## src/rtl/core_activity_monitor.sv

```systemverilog
// rtl/core_activity_monitor.sv - per-core PDES event tracker with LP-conflict and lookahead stalls
// Holds {LP id, time} for each active core and stalls cores whose commit could break causal order.
module core_activity_monitor #(
  parameter int NUM_CORE  = 4,
  parameter int NUM_LP    = 8,
  parameter int TIME_WID  = 16,
  parameter int MSG_WID   = 32,
  parameter int LOOKAHEAD = 0,
  localparam int NB_CORE  = (NUM_CORE > 1) ? $clog2(NUM_CORE) : 1,
  localparam int NB_LP    = (NUM_LP > 1) ? $clog2(NUM_LP) : 1
) (
  input  logic                clk,
  input  logic                reset,
  input  logic                start_vld,
  input  logic [NB_CORE-1:0]  start_core,
  input  logic [MSG_WID-1:0]  start_msg,
  input  logic                fin_vld,
  input  logic [NB_CORE-1:0]  fin_core,
  output logic [NUM_CORE-1:0] stall,
  output logic [TIME_WID-1:0] min_time,
  output logic                min_vld,
  output logic [NB_CORE:0]    active_cnt,
  output logic                err_dbl_start,
  output logic                err_bad_fin
);
  localparam bit                WIN_EN = (LOOKAHEAD > 0);
  localparam logic [TIME_WID:0] WIN    = (TIME_WID+1)'(LOOKAHEAD);

  logic [NUM_CORE-1:0] active;
  logic [NB_LP-1:0]    lp [NUM_CORE];
  logic [TIME_WID-1:0] tm [NUM_CORE];

  logic [NB_LP-1:0]    msg_lp;
  logic [TIME_WID-1:0] msg_tm;
  logic [NUM_CORE-1:0] start_hit;
  logic [NUM_CORE-1:0] fin_hit;
  logic                dbl_hit;
  logic                bad_hit;
  logic [TIME_WID:0]   win_lim;

  assign msg_lp = start_msg[TIME_WID+NB_LP-1:TIME_WID];
  assign msg_tm = start_msg[TIME_WID-1:0];

  generate
    if (MSG_WID > TIME_WID + NB_LP) begin : g_spare
      logic unused_msg;
      assign unused_msg = ^start_msg[MSG_WID-1:TIME_WID+NB_LP];
    end
  endgenerate

  always_comb begin
    start_hit = '0;
    fin_hit   = '0;
    dbl_hit   = 1'b0;
    bad_hit   = 1'b0;
    for (int i = 0; i < NUM_CORE; i++) begin
      start_hit[i] = start_vld && (start_core == NB_CORE'(i));
      fin_hit[i]   = fin_vld && (fin_core == NB_CORE'(i));
      // same-core finish retires the old event before the new start, so neither flag fires
      if (start_hit[i] && active[i] && !fin_hit[i]) dbl_hit = 1'b1;
      if (fin_hit[i] && !active[i] && !start_hit[i]) bad_hit = 1'b1;
    end
  end

  always_ff @(posedge clk) begin
    if (reset) begin
      active        <= '0;
      err_dbl_start <= 1'b0;
      err_bad_fin   <= 1'b0;
      for (int i = 0; i < NUM_CORE; i++) begin
        lp[i] <= '0;
        tm[i] <= '0;
      end
    end else begin
      for (int i = 0; i < NUM_CORE; i++) begin
        if (start_hit[i]) begin
          active[i] <= 1'b1;
          lp[i]     <= msg_lp;
          tm[i]     <= msg_tm;
        end else if (fin_hit[i]) begin
          active[i] <= 1'b0;
        end
      end
      if (dbl_hit) err_dbl_start <= 1'b1;
      if (bad_hit) err_bad_fin   <= 1'b1;
    end
  end

  always_comb begin
    min_vld    = 1'b0;
    min_time   = '0;
    active_cnt = '0;
    for (int i = 0; i < NUM_CORE; i++) begin
      if (active[i]) begin
        active_cnt = active_cnt + (NB_CORE+1)'(1);
        if (!min_vld || tm[i] < min_time) min_time = tm[i];
        min_vld = 1'b1;
      end
    end
  end

  assign win_lim = {1'b0, min_time} + WIN;

  always_comb begin
    stall = '0;
    for (int i = 0; i < NUM_CORE; i++) begin
      for (int j = 0; j < NUM_CORE; j++) begin
        // lower index wins equal-time ties so one contender always proceeds
        if (j != i && active[i] && active[j] && lp[j] == lp[i] &&
            (tm[j] < tm[i] || (tm[j] == tm[i] && j < i)))
          stall[i] = 1'b1;
      end
      if (WIN_EN && active[i] && ({1'b0, tm[i]} > win_lim)) stall[i] = 1'b1;
    end
  end
endmodule
```

## config.mk

```make
export PLATFORM = asap7
export DESIGN_NAME = core_activity_monitor
export DESIGN_NICKNAME = d
export VERILOG_FILES = /design/src/rtl/core_activity_monitor.sv
export SDC_FILE = /design/constraint.sdc
export NUM_CORES = 1
export LEC_CHECK = 0
export ABC_AREA = 1
export BUFFER_PORTS_ARGS = -buffer_cell BUFx2_ASAP7_75t_R
export CORE_ASPECT_RATIO = 0.5
export CORE_MARGIN = 1
export CORE_UTILIZATION = 63
export CORNER = BC
export CTS_CLUSTER_SIZE = 25
export DETAILED_ROUTE_END_ITERATION = 8
export PLACE_DENSITY = 0.81
export SKIP_CTS_REPAIR_TIMING = 1
export SYNTH_ARGS = -nofsm -noshare
export SYNTH_HDL_FRONTEND = slang
export SYNTH_SLANG_ARGS = --single-unit
```

## constraint.sdc

```tcl
# times in ps, capacitances in fF
create_clock -name clk -period 835 [get_ports clk]
set_input_delay 83.5 -clock clk [delete_from_list [all_inputs] [get_ports clk]]
set_output_delay 83.5 -clock clk [all_outputs]
set_load 0.5 [all_outputs]
```

; ---- Yosys cells after proc, flatten, opt, wreduce, memory -nomap -nowiden
; Memory sizes are Yosys's and may differ from the RTL's.
; Cells that the tools add are included.
[word_totals]
register_bits = 6
mem_bits_rw = 76
inputBits = 40
output_inout_bits = 26
memories = 2
[op_classes]
n_addsub = 3
magnitude_cmp = 15
eq_ne = 24
n_mux = 65
bitwise = 8
n_reduce_logical = 84
[mem_list]
columns = memory, depth, width, rd, rd_ports_with_merged_regs, write_ports, line_no
row1 = tm, 4, 16, 4, 0, 4, 31  ; logic [TIME_WID-1:0] tm [NUM_CORE];
row2 = lp, 4, 3, 4, 0, 4, 30  ; logic [NB_LP-1:0] lp [NUM_CORE];
[ops]
columns = op, count
row1 = $lt 16x16->1, 15
row2 = $mux 16, 11
row3 = $eq 16x16->1, 6
row4 = $logic_and 1x1->1, 54
row5 = $mux 1, 47
row6 = $eq 3x3->1, 12
row7 = $mux 3, 7
row8 = $logic_not 1->1, 15
row9 = $add 3x1->3 const B, 3
row10 = $logic_or 1x1->1, 9
row11 = $eq 2x2->1 const B, 4
row12 = $or 1x1->1, 8
row13 = $reduce_bool 2->1, 4
row14 = $eq 2x1->1 const B, 2
row15 = $logic_not 2->1, 2

; ---- Logic depth before layout (Yosys ltp)
; Gate-level depths: netlist of run 1.
; An unclocked memory read counts as a cell.
[depth]
ltp_word = 14
mapped_depth = 35
depth_no_buf = 32

; ---- Least setup slack after synthesis of run 1
; No wires, ideal clock.
[synth_path]
path_kind = reg2out
from = mem tm[0][10]
to = out min_time[7]
arrival_ps = 545.5
required_time_ps = 751.5
slack_ps = 206.0
path_stages_with_launch = 32
n_path_buf = 2
cell_sequence = DFFHQNx1 INVx1 NAND2x1 AOI21x1 NOR2x2 INVx2 NOR2x1 NAND2x2 INVx2 AOI21x1 NOR2x2 NOR2x2 NOR2x2 NOR2x2 XOR2x2 NAND2x1 NOR2x2 AND2x4 AOI21x1 OAI21x1 BUFx12f NAND2x1 AOI21x1 NOR2x2 NAND2x2 NOR2x2 AOI21x1 OAI21x1 AOI21x1 BUFx6f NAND2x1 NAND2x2
[synth_lines]
columns = item, line_no
row1 = start: declaration, 31
row2 = end: declaration, 20  ; output logic [TIME_WID-1:0] min_time,

; ---- Worst setup path in the final report of run 1
[layout_path]
from = reg active[0]
to = out min_time[11]
[layout_via]
elab_chain_len = 13
elab_cells_between_ends = 19
classes_between = 3 x order compare / 10 x mux / 6 x reduce/logical
[layout_lines]
columns = item, line_no
row1 = start: declaration, 29  ; logic [NUM_CORE-1:0] active;
row2 = start signal: assignment, 67  ; active <= '0;
row3 = start signal: indexed assignment, 77  ; active[i] <= 1'b1;
row4 = start signal: indexed assignment, 81  ; active[i] <= 1'b0;
row5 = $mux 16 or $mux 1 (tied branches), 94  ; if (active[i]) begin
row6 = $lt 16x16->1 or $logic_not 1->1 (tied branches), 96  ; if (!min_vld || tm[i] < min_time) min_time = tm[i];
row7 = $logic_or 1x1->1, 96
row8 = $mux 16, 96
row9 = $mux 16, 94
row10 = $lt 16x16->1, 96
row11 = $logic_or 1x1->1, 96
row12 = $mux 16, 96
row13 = $mux 16, 94
row14 = $lt 16x16->1, 96
row15 = $logic_or 1x1->1, 96
row16 = $mux 16, 96
row17 = $mux 16 *, 94
; Mark *: on every way between the ends. The rest lies on a longest branch, timed or not.

==> results of run 1 <==
-- critical path, delay by kind of cell, from the launching register on --
kind / cells / cell delay (ps)
XOR/XNOR: 1 / 32
AO/OA/AOI/OAI: 8 / 121
buffers and inverters: 6 / 126
AND/OR/NAND/NOR: 18 / 286
flip-flops: 1 / 68
-- cells in the final DEF, fill, tap and decap left out, types with 3 or more instances in the layout --
master,count
BUFx6f,4
AND4x1,3
XOR2x2,23
NAND2x1,151
AO21x1,31
OA211x2,12
AO22x1,85
MAJx2,25
INVx1,177
AOI21x1,92
INVx3,4
OA21x2,15
AO221x1,12
INVx2,7
AND5x1,9
DFFHQNx1,81
AND2x2,24
BUFx2,53
NOR2x2,20
AND3x1,30
BUFx3,8
XNOR2x2,23
NOR2x1,173
NOR3x1,8
BUFx4,9
AOI22x1,7
OR5x1,3
NAND2x2,22
OR4x1,11
NAND3x1,32
OAI21x1,86
-- routing by layer --
metal / wire length [um] / up-vias / share of wire [%] / global-route usage (%)
M1: - / 4131 / - / -
M2: 1116 / 5820 / 36 / 29.97
M3: 1556 / 709 / 50 / 26.49
M4: 372 / 73 / 12 / 2.753
M5: 43 / 2 / 1.4 / 1.600
M6: 0 / 0 / 0 / 0
M7: 0 / - / 0 / 0
-- where the power goes --
part           switching (mW)  internal (mW)  total, mW  leakage [nW]
Combinational           0.104         0.0733      0.177          80.7
Clock                  0.0516         0.0394     0.0910          1.14
Sequential             0.0125          0.155      0.167          13.5
Total                   0.168          0.268      0.436          95.3
-- cell type report --
class | count | area, um^2 | share of cell area, %
well taps | 76 | 2.216 | 1.562
multi-input cells | 906 | 100.8 | 71.02
flip-flops and latches | 82 | 23.93 | 16.86
clock buffers | 12 | 1.341 | 0.9454
inverters | 187 | 8.413 | 5.930
clock inverters | 2 | 0.1458 | 0.1028
repair buffers | 64 | 5.074 | 3.576
-- registers in the layout, indices dropped and copies added (netlist names) --
signal and count:
tm 64, active 4, lp 12, err_bad_fin 1, err_dbl_start 1
-- per-stage QoR --
step	hold slack [ps]	util (%)	cells
after floorplan	45.09	-	1257
after global placement	47.12	64.70	1311
after detailed placement	47.72	64.76	1312
after CTS	45.92	65.45	1326
after global routing	44.55	65.66	1329
final	45.81	65.66	1329
-- final timing paths --
check                              startpoint       endpoint  slack (ps)  depth (start not counted)
worst min-delay path            start_msg[18]       lp[1][2]          46                          2
worst min register to register  err_dbl_start  err_dbl_start          48                          2
worst max register to register      active[3]  err_dbl_start         661                          5
worst max-delay path                active[0]   min_time[11]          31                         33
-- synth_stat cells, types with 6 or more instances --
library cell,number
INVx1,177
NOR2x1,173
NAND2x1,151
AOI21x1,92
OAI21x1,86
AO22x1,85
DFFHQNx1,82
BUFx2,54
NAND3x1,32
AO21x1,31
AND3x1,30
MAJx2,25
AND2x2,24
XNOR2x2,23
XOR2x2,23
NAND2x2,22
NOR2x2,20
OA21x2,15
AO221x1,12
OA211x2,12
OR4x1,11
BUFx6f,10
AND5x1,9
BUFx3,9
NOR3x1,8
AOI22x1,7
INVx2,7
BUFx4f,6
-- cell families after synthesis --
kind of cell	Yosys count	synth area share, %
AO/OA/AOI/OAI	346	29.34
AND/OR/NAND/NOR	489	34.69
XOR/XNOR	46	5.242
flip-flops	82	16.99
buffers and inverters	269	11.41
adder cells (fa/ha/maj)	25	2.331
==> results.json, run 1 <==
{
  "synth_seq_cells": 82,
  "setup_violations": 0,
  "ant_nets": 0,
  "drive_above_1_share_pct": 20.35,
  "syn_nets": 1297,
  "dpl.hpwl_um": 2506,
  "io_buffers": 52,
  "htree_levels": 3,
  "firstDrtPassIters": 5,
  "period_share_pct": 96.33,
  "netlist_area_um2": 140.7,
  "status": "complete, no violations",
  "rows": 38,
  "clock_sinks": 82,
  "grt_overflow": 0,
  "fin_area_um2": 141.9,
  "synth_top_cell_by_area": "DFFHQNx1",
  "vias": 10740,
  "post_dp_cell_area_um2": 139.9,
  "slowest_delay_ps": 68,
  "synthArstFlopShare_pct": 0,
  "num_io_pins": 66,
  "vias_per_cell": 8.078,
  "crit_required_ps": 752,
  "first_global_vias": 9708,
  "path_common_cell": "NAND2x1",
  "finalClockSkew_ps": 2.251,
  "crit_fanout": 27,
  "max_slew.worst_pin.slew_ps": 115.1,
  "hold_violations": 0,
  "clock.fmax_mhz": 1243,
  "ys_seq_area_share_pct": 16.99,
  "netlist-cell-type-count": 40,
  "die_area_um2": 290.8,
  "grt_usage_pct": 12.63,
  "critical_path_class": "reg2out",
  "yosys_warnings": 1,
  "clk_pin_slew_ps": 20,
  "cts_tree": "built",
  "fin_tns_setup_ps": 0,
  "min_path_type": "in2reg",
  "grt_pass1_wl_um": 4800,
  "synthTopCellsByArea": "DFFHQNx1 17%, NOR2x1 11%, NAND2x1 9.4%",
  "dieHeight_um": 12.57,
  "syn_to_final_growth_pct": 0.8186,
  "grt_start_max_net_pins": 30,
  "synth-main-ff-cell": "DFFHQNx1",
  "synth.top_cell.area_share_pct": 16.99,
  "clockBufferDepth": 2,
  "powerDensity_nw_per_um2": 3071,
  "core_area_um2": 216.1,
  "syn_inst": 1257,
  "grt_setup_unrepaired": "no",
  "crit_arrival_ps": 721,
  "vdd_ir_drop_max_uv": 1197,
  "routabilityCongestion": 0.6145,
  "slew_viol_final": 0,
  "period_needed_ps": 804.4,
  "routed_wl_um": 3089,
  "syn_avg_cell_area_um2": 0.1120,
  "crit_slowest_cell": "DFFHQNx2",
  "setup_ws_ps": 30.62,
  "drcViolationCount": 0,
  "leakage_nw": 95.35,
  "cts_root_buffer": "BUFx4",
  "diodes": 0,
  "maxCapViolCount": 0,
  "nets": 1290,
  "fp.dieW_um": 23.14,
  "pre_cts_slack_ps": 59.72,
  "start_util_pct": 65.13,
  "total_power_mw": 0.4357,
  "fill_cells": 1159,
  "cts_buffers": 9,
  "insertion_delay_ps": 50,
  "start_kind": "flip-flop",
  "detail_route.wl_per_cell_um": 2.324,
  "slew_headroom_pct": 64.04,
  "drt_iter0_drc": 184,
  "crit_path_end_kind": "output port"
}
Note: power is estimated with default switching activity, not from simulation.
==> run 2: changes to the inputs <==
Settings changed: SETUP_SLACK_MARGIN set to 50.0.
Clock period 835 ps to 895 ps, I/O delays scaled along.
==> run 2 against run 1 <==
Against the previous run: total power increased by 3.0%; sequential cell count unchanged; global-route usage increased by 0.38 points; critical path type unchanged.
==> results.json, run 2 (synthesis results as in run 1) <==
{
  "dieHeight_um": 12.57,
  "cts_root_buffer": "BUFx4",
  "path_common_cell": "NAND2x1",
  "nets": 1295,
  "finalClockSkew_ps": 1.520,
  "maxCapViolCount": 0,
  "status": "complete, no violations",
  "crit_required_ps": 806,
  "reg2reg_to": "err_dbl_start",
  "power_frac_comb_pct": 37.3,
  "period_needed_ps": 810.8,
  "crit_slowest_cell": "DFFHQNx2",
  "io_buffers": 52,
  "crit_fanout": 17,
  "first_global_vias": 9836,
  "drt_iter0_drc": 141,
  "max_slew.worst_pin.slew_ps": 112.1,
  "grt_overflow": 0,
  "drive_above_1_share_pct": 20.87,
  "grt_setup_unrepaired": "no",
  "min_path_type": "reg2reg",
  "vias_per_cell": 8.047,
  "whs_path_depth": 2,
  "p_switching_mw": 0.1645,
  "multi_input_area_um2": 100.8,
  "p_clk_share_pct": 28.0,
  "hold_end": "err_dbl_start",
  "clock.fmax_mhz": 1233,
  "reg2reg_depth": 5,
  "clock_sinks": 82,
  "switching_share_pct": 36.66,
  "firstDrtPassIters": 4,
  "clk_pin_slew_ps": 22,
  "grt_usage_pct": 13.00,
  "hold_violations": 0,
  "largest_register_ffs": 64,
  "start_kind": "flip-flop",
  "slew_headroom_pct": 64.95,
  "num_io_pins": 66,
  "die_area_um2": 290.8,
  "slowest_delay_ps": 71,
  "setup_ws_ps": 84.24,
  "vdd_ir_drop_max_uv": 1833,
  "register_area_um2": 23.93,
  "drcViolationCount": 0,
  "start_util_pct": 65.13,
  "setup_violations": 0,
  "htree_levels": 3,
  "insertion_delay_ps": 50,
  "cp_top_family": "simple AND/OR/NAND/NOR gates",
  "powerDensity_nw_per_um2": 3128,
  "fp.dieW_um": 23.14,
  "detail_route.wl_per_cell_um": 2.356,
  "startpoint": "active[0]",
  "sequentialPowerShare_pct": 34.7,
  "routed_wl_um": 3147,
  "ant_nets": 0,
  "period_share_pct": 90.59,
  "vias": 10750,
  "regMostFlops": "tm",
  "cts_tree": "built",
  "fin_util_pct": 66.39,
  "core_area_um2": 216.1,
  "crit_buf_inv": 7,
  "routabilityCongestion": 0.5916,
  "reg2reg_slack_ps": 723,
  "crit_path_end_kind": "output port",
  "r2r-start": "active[3]",
  "critical_path_class": "reg2out",
  "slew_viol_final": 0,
  "reg_top3": "tm (64), lp (12), active (4)",
  "fin_tns_setup_ps": 0,
  "internal-power_mw": 0.2841,
  "syn_to_final_growth_pct": 1.938,
  "leakage_nw": 97.28,
  "cts_buffers": 9,
  "dpl.hpwl_um": 2509,
  "final_common_cell": "INVx1",
  "grt_start_max_net_pins": 30,
  "rows": 38,
  "pre_cts_slack_ps": 77.95,
  "crit_arrival_ps": 721,
  "grt_pass1_wl_um": 4927,
  "clockBufferDepth": 2,
  "fill_cells": 1171,
  "diodes": 0,
  "final_cell_mix": "177 x INVx1, 173 x NOR2x1, 150 x NAND2x1",
  "min-delay-start": "err_dbl_start"
}
[run 2: cell count changes in the layout (fill, tap and decap cells not counted), sizes merged]
| cell | previous run | this run |
|---|---|---|
| BUF | 76 | 82 |
| INV | 189 | 190 |
[run 2: per-stage QoR]
step | hold slack, ps | cell area (um^2) | power (mW) | instances
floorplan | 45.09 | 140.7 | 0.3061 | 1257
global placement | 47.10 | 140.0 | 0.3214 | 1313
detailed placement | 46.14 | 140.2 | 0.3240 | 1314
CTS | 47.49 | 142.7 | 0.4441 | 1330
global route | 48.90 | 143.5 | 0.4590 | 1336
finish | 48.30 | 143.5 | 0.4487 | 1336
[run 2: layout make-up]
cell class | instances | area share (%)
Clock buffer | 13 | 1.575
Clock inverter | 3 | 0.1728
Inverter | 187 | 5.864
Multi-Input combinational cell | 906 | 70.28
Sequential cell | 82 | 16.68
Tap cell | 76 | 1.545
Timing Repair Buffer | 69 | 3.882
[run 2: layer usage]
metal	global-route usage, %	vias up	wire [um]
M4	3.497	85	377
M3	26.73	687	1559
M7	0	-	0
M1	-	4143	-
M5	2.170	4	68
M2	30.44	5832	1137
M6	0	0	3
[run 2: worst max path at each step]
stage                     depth (start not counted)            to  slack, ps
after floorplan                                  31   min_time[7]        260
after global placement                           31  min_time[12]         71
final                                            32  min_time[10]         84
after global routing                             31  min_time[12]         58
after detailed placement                         32  min_time[12]         78
after CTS                                        32  min_time[13]         20
[run 2: power by group through the flow]
stage	sequential [mW]	clock (mW)	combinational (mW)
after global placement	0.161	0	0.160
after floorplan	0.153	0	0.153
after detailed placement	0.161	0	0.163
after global routing	0.156	0.129	0.173
after CTS	0.156	0.125	0.163
final	0.156	0.126	0.167
[run 2: worst register-to-register path, stage delays in order, from the launching register on]
cell,delay (ps)
DFFHQNx1,50
BUFx3,39
NOR2x1,22
AO22x1,22
AO221x1,22
OA21x2,17
==> run 3: changes to the inputs <==
Settings changed: CORE_UTILIZATION 63 to 30, CTS_BUF_LIST set to BUFx4_ASAP7_75t_R, HOLD_SLACK_MARGIN set to 2.0, PLACE_DENSITY 0.81 to 0.44.
==> run 3 against run 2 <==
Against the previous run: worst setup slack better by 4.7 ps; design area rose by 0.55%; global-route usage down 5.2 points; sequential power about the same; die area increased by 94%; non-clock buffer count up 1.
==> results.json, run 3 (synthesis results as in run 1) <==
{
  "rows": 56,
  "wl_m4_um": 204,
  "clock_sinks": 82,
  "grt_setup_unrepaired": "no",
  "drt_iter0_drc": 139,
  "cts_root_buffer": "BUFx4",
  "hold_slack_ps": 47.72,
  "syn_to_final_growth_pct": 2.497,
  "diodes": 0,
  "io_buffers": 52,
  "cts_buffers": 9,
  "crit_path_end_kind": "output port",
  "grt_pass1_wl_um": 5510,
  "ant_nets": 0,
  "internal-power_mw": 0.2441,
  "wl_m2_um": 1576,
  "routabilityCongestion": 0.5775,
  "wl_m3_um": 1850,
  "power_frac_comb_pct": 40.9,
  "htree_levels": 3,
  "slew_viol_final": 0,
  "whs_path_depth": 2,
  "vias": 10610,
  "min-delay-start": "err_dbl_start",
  "dpl.hpwl_um": 2968,
  "num_io_pins": 66,
  "detail_route.wl_per_cell_um": 2.640,
  "fp.dieW_um": 32.63,
  "reg2reg_to": "err_dbl_start",
  "maxCapViolCount": 0,
  "p_switching_mw": 0.1688,
  "leakage_nw": 95.98,
  "routed_wl_um": 3701,
  "crit_slowest_cell": "DFFHQNx2",
  "clk_pin_slew_ps": 23,
  "core_area_um2": 462.1,
  "max_slew.worst_pin.slew_ps": 121.7,
  "p_clk_share_pct": 21.4,
  "dieHeight_um": 17.32,
  "slew_headroom_pct": 61.97,
  "die_area_um2": 565.0,
  "clock.fmax_mhz": 1241,
  "vias_per_cell": 7.566,
  "drcViolationCount": 0,
  "first_global_vias": 9840,
  "reg2reg_depth": 4,
  "hold_violations": 0,
  "status": "complete, no violations",
  "period_needed_ps": 806.1,
  "grt_usage_pct": 7.852,
  "critical_path_class": "reg2out",
  "final_cell_mix": "177 x INVx1, 173 x NOR2x1, 151 x NAND2x1",
  "grt_overflow": 0,
  "hold_end": "err_dbl_start",
  "fin_tns_setup_ps": 0,
  "powerDensity_nw_per_um2": 2864,
  "reg_top3": "tm (64), lp (12), active (4)",
  "cts_tree": "built",
  "insertion_delay_ps": 52,
  "period_share_pct": 90.06,
  "fill_cells": 2254,
  "crit_arrival_ps": 717,
  "drive_above_1_share_pct": 20.86,
  "clockBufferDepth": 2,
  "crit_required_ps": 806,
  "reg2reg_slack_ps": 727,
  "sequentialPowerShare_pct": 37.7,
  "firstDrtPassIters": 4,
  "start_kind": "flip-flop",
  "start_util_pct": 30.45,
  "r2r-start": "active[2]",
  "crit_fanout": 27,
  "switching_share_pct": 40.87,
  "vdd_ir_drop_max_uv": 886.7,
  "slowest_delay_ps": 44,
  "setup_violations": 0,
  "regMostFlops": "tm",
  "nets": 1296,
  "final_common_cell": "INVx1",
  "min_path_type": "reg2reg",
  "grt_start_max_net_pins": 29,
  "finalClockSkew_ps": 1.536,
  "largest_register_ffs": 64
}
[run 3: how the worst max path moves through the flow]
stage | from | endpoint | slack [ps] | cells after the start
final | active[0] | min_time[5] | 89 | 34
after detailed placement | active[0] | min_time[10] | 91 | 32
after CTS | active[0] | min_time[10] | 29 | 32
after global placement | active[0] | min_time[10] | 94 | 32
after global routing | active[0] | min_time[10] | 61 | 34
after floorplan | tm[0][10] | min_time[7] | 260 | 31
[run 3: power by group through the flow]
stage,clock (mW),sequential [mW],combinational [mW]
after global routing,0.0944,0.156,0.177
after floorplan,0,0.153,0.153
after CTS,0.0895,0.156,0.167
after global placement,0,0.162,0.165
final,0.0885,0.156,0.169
after detailed placement,0,0.162,0.166
[run 3: routing by layer]
layer	global-route usage, %	up-vias	share of wire [%]
M1	-	4145	-
M2	18.27	5970	43
M3	16.45	423	50
M4	1.970	69	5.5
M5	1.234	0	1.9
M6	0	0	0
M7	0	-	0
[run 3: worst max-delay path: cells and delay by family, from the launching register on]
family	cells	cell delay (ps)
flip-flops	1	44
AND/OR/NAND/NOR	14	258
AO/OA/AOI/OAI	12	163
buffers and inverters	8	145
[run 3: layout make-up]
class,count,area [um^2],area share (%)
timing repair buffer,70,5.482,3.801
tap,141,4.112,2.850
clock buffer,10,1.021,0.7076
inverter,187,8.413,5.832
clock inverter,6,0.5249,0.3639
multi-input combinational,906,100.8,69.86
sequential,82,23.93,16.59
[run 3: per-stage QoR]
stage	worst slack [ps]	cells	total power, mW	utilization (%)	cell area, um^2
floorplan	260.0	1257	0.3061	-	140.7
global placement	94.04	1380	0.3271	30.74	142.0
detailed placement	91.03	1380	0.3279	30.74	142.0
CTS	29.34	1396	0.4124	31.07	143.6
global route	61.31	1402	0.4274	31.21	144.2
finish	88.94	1402	0.4130	31.21	144.2
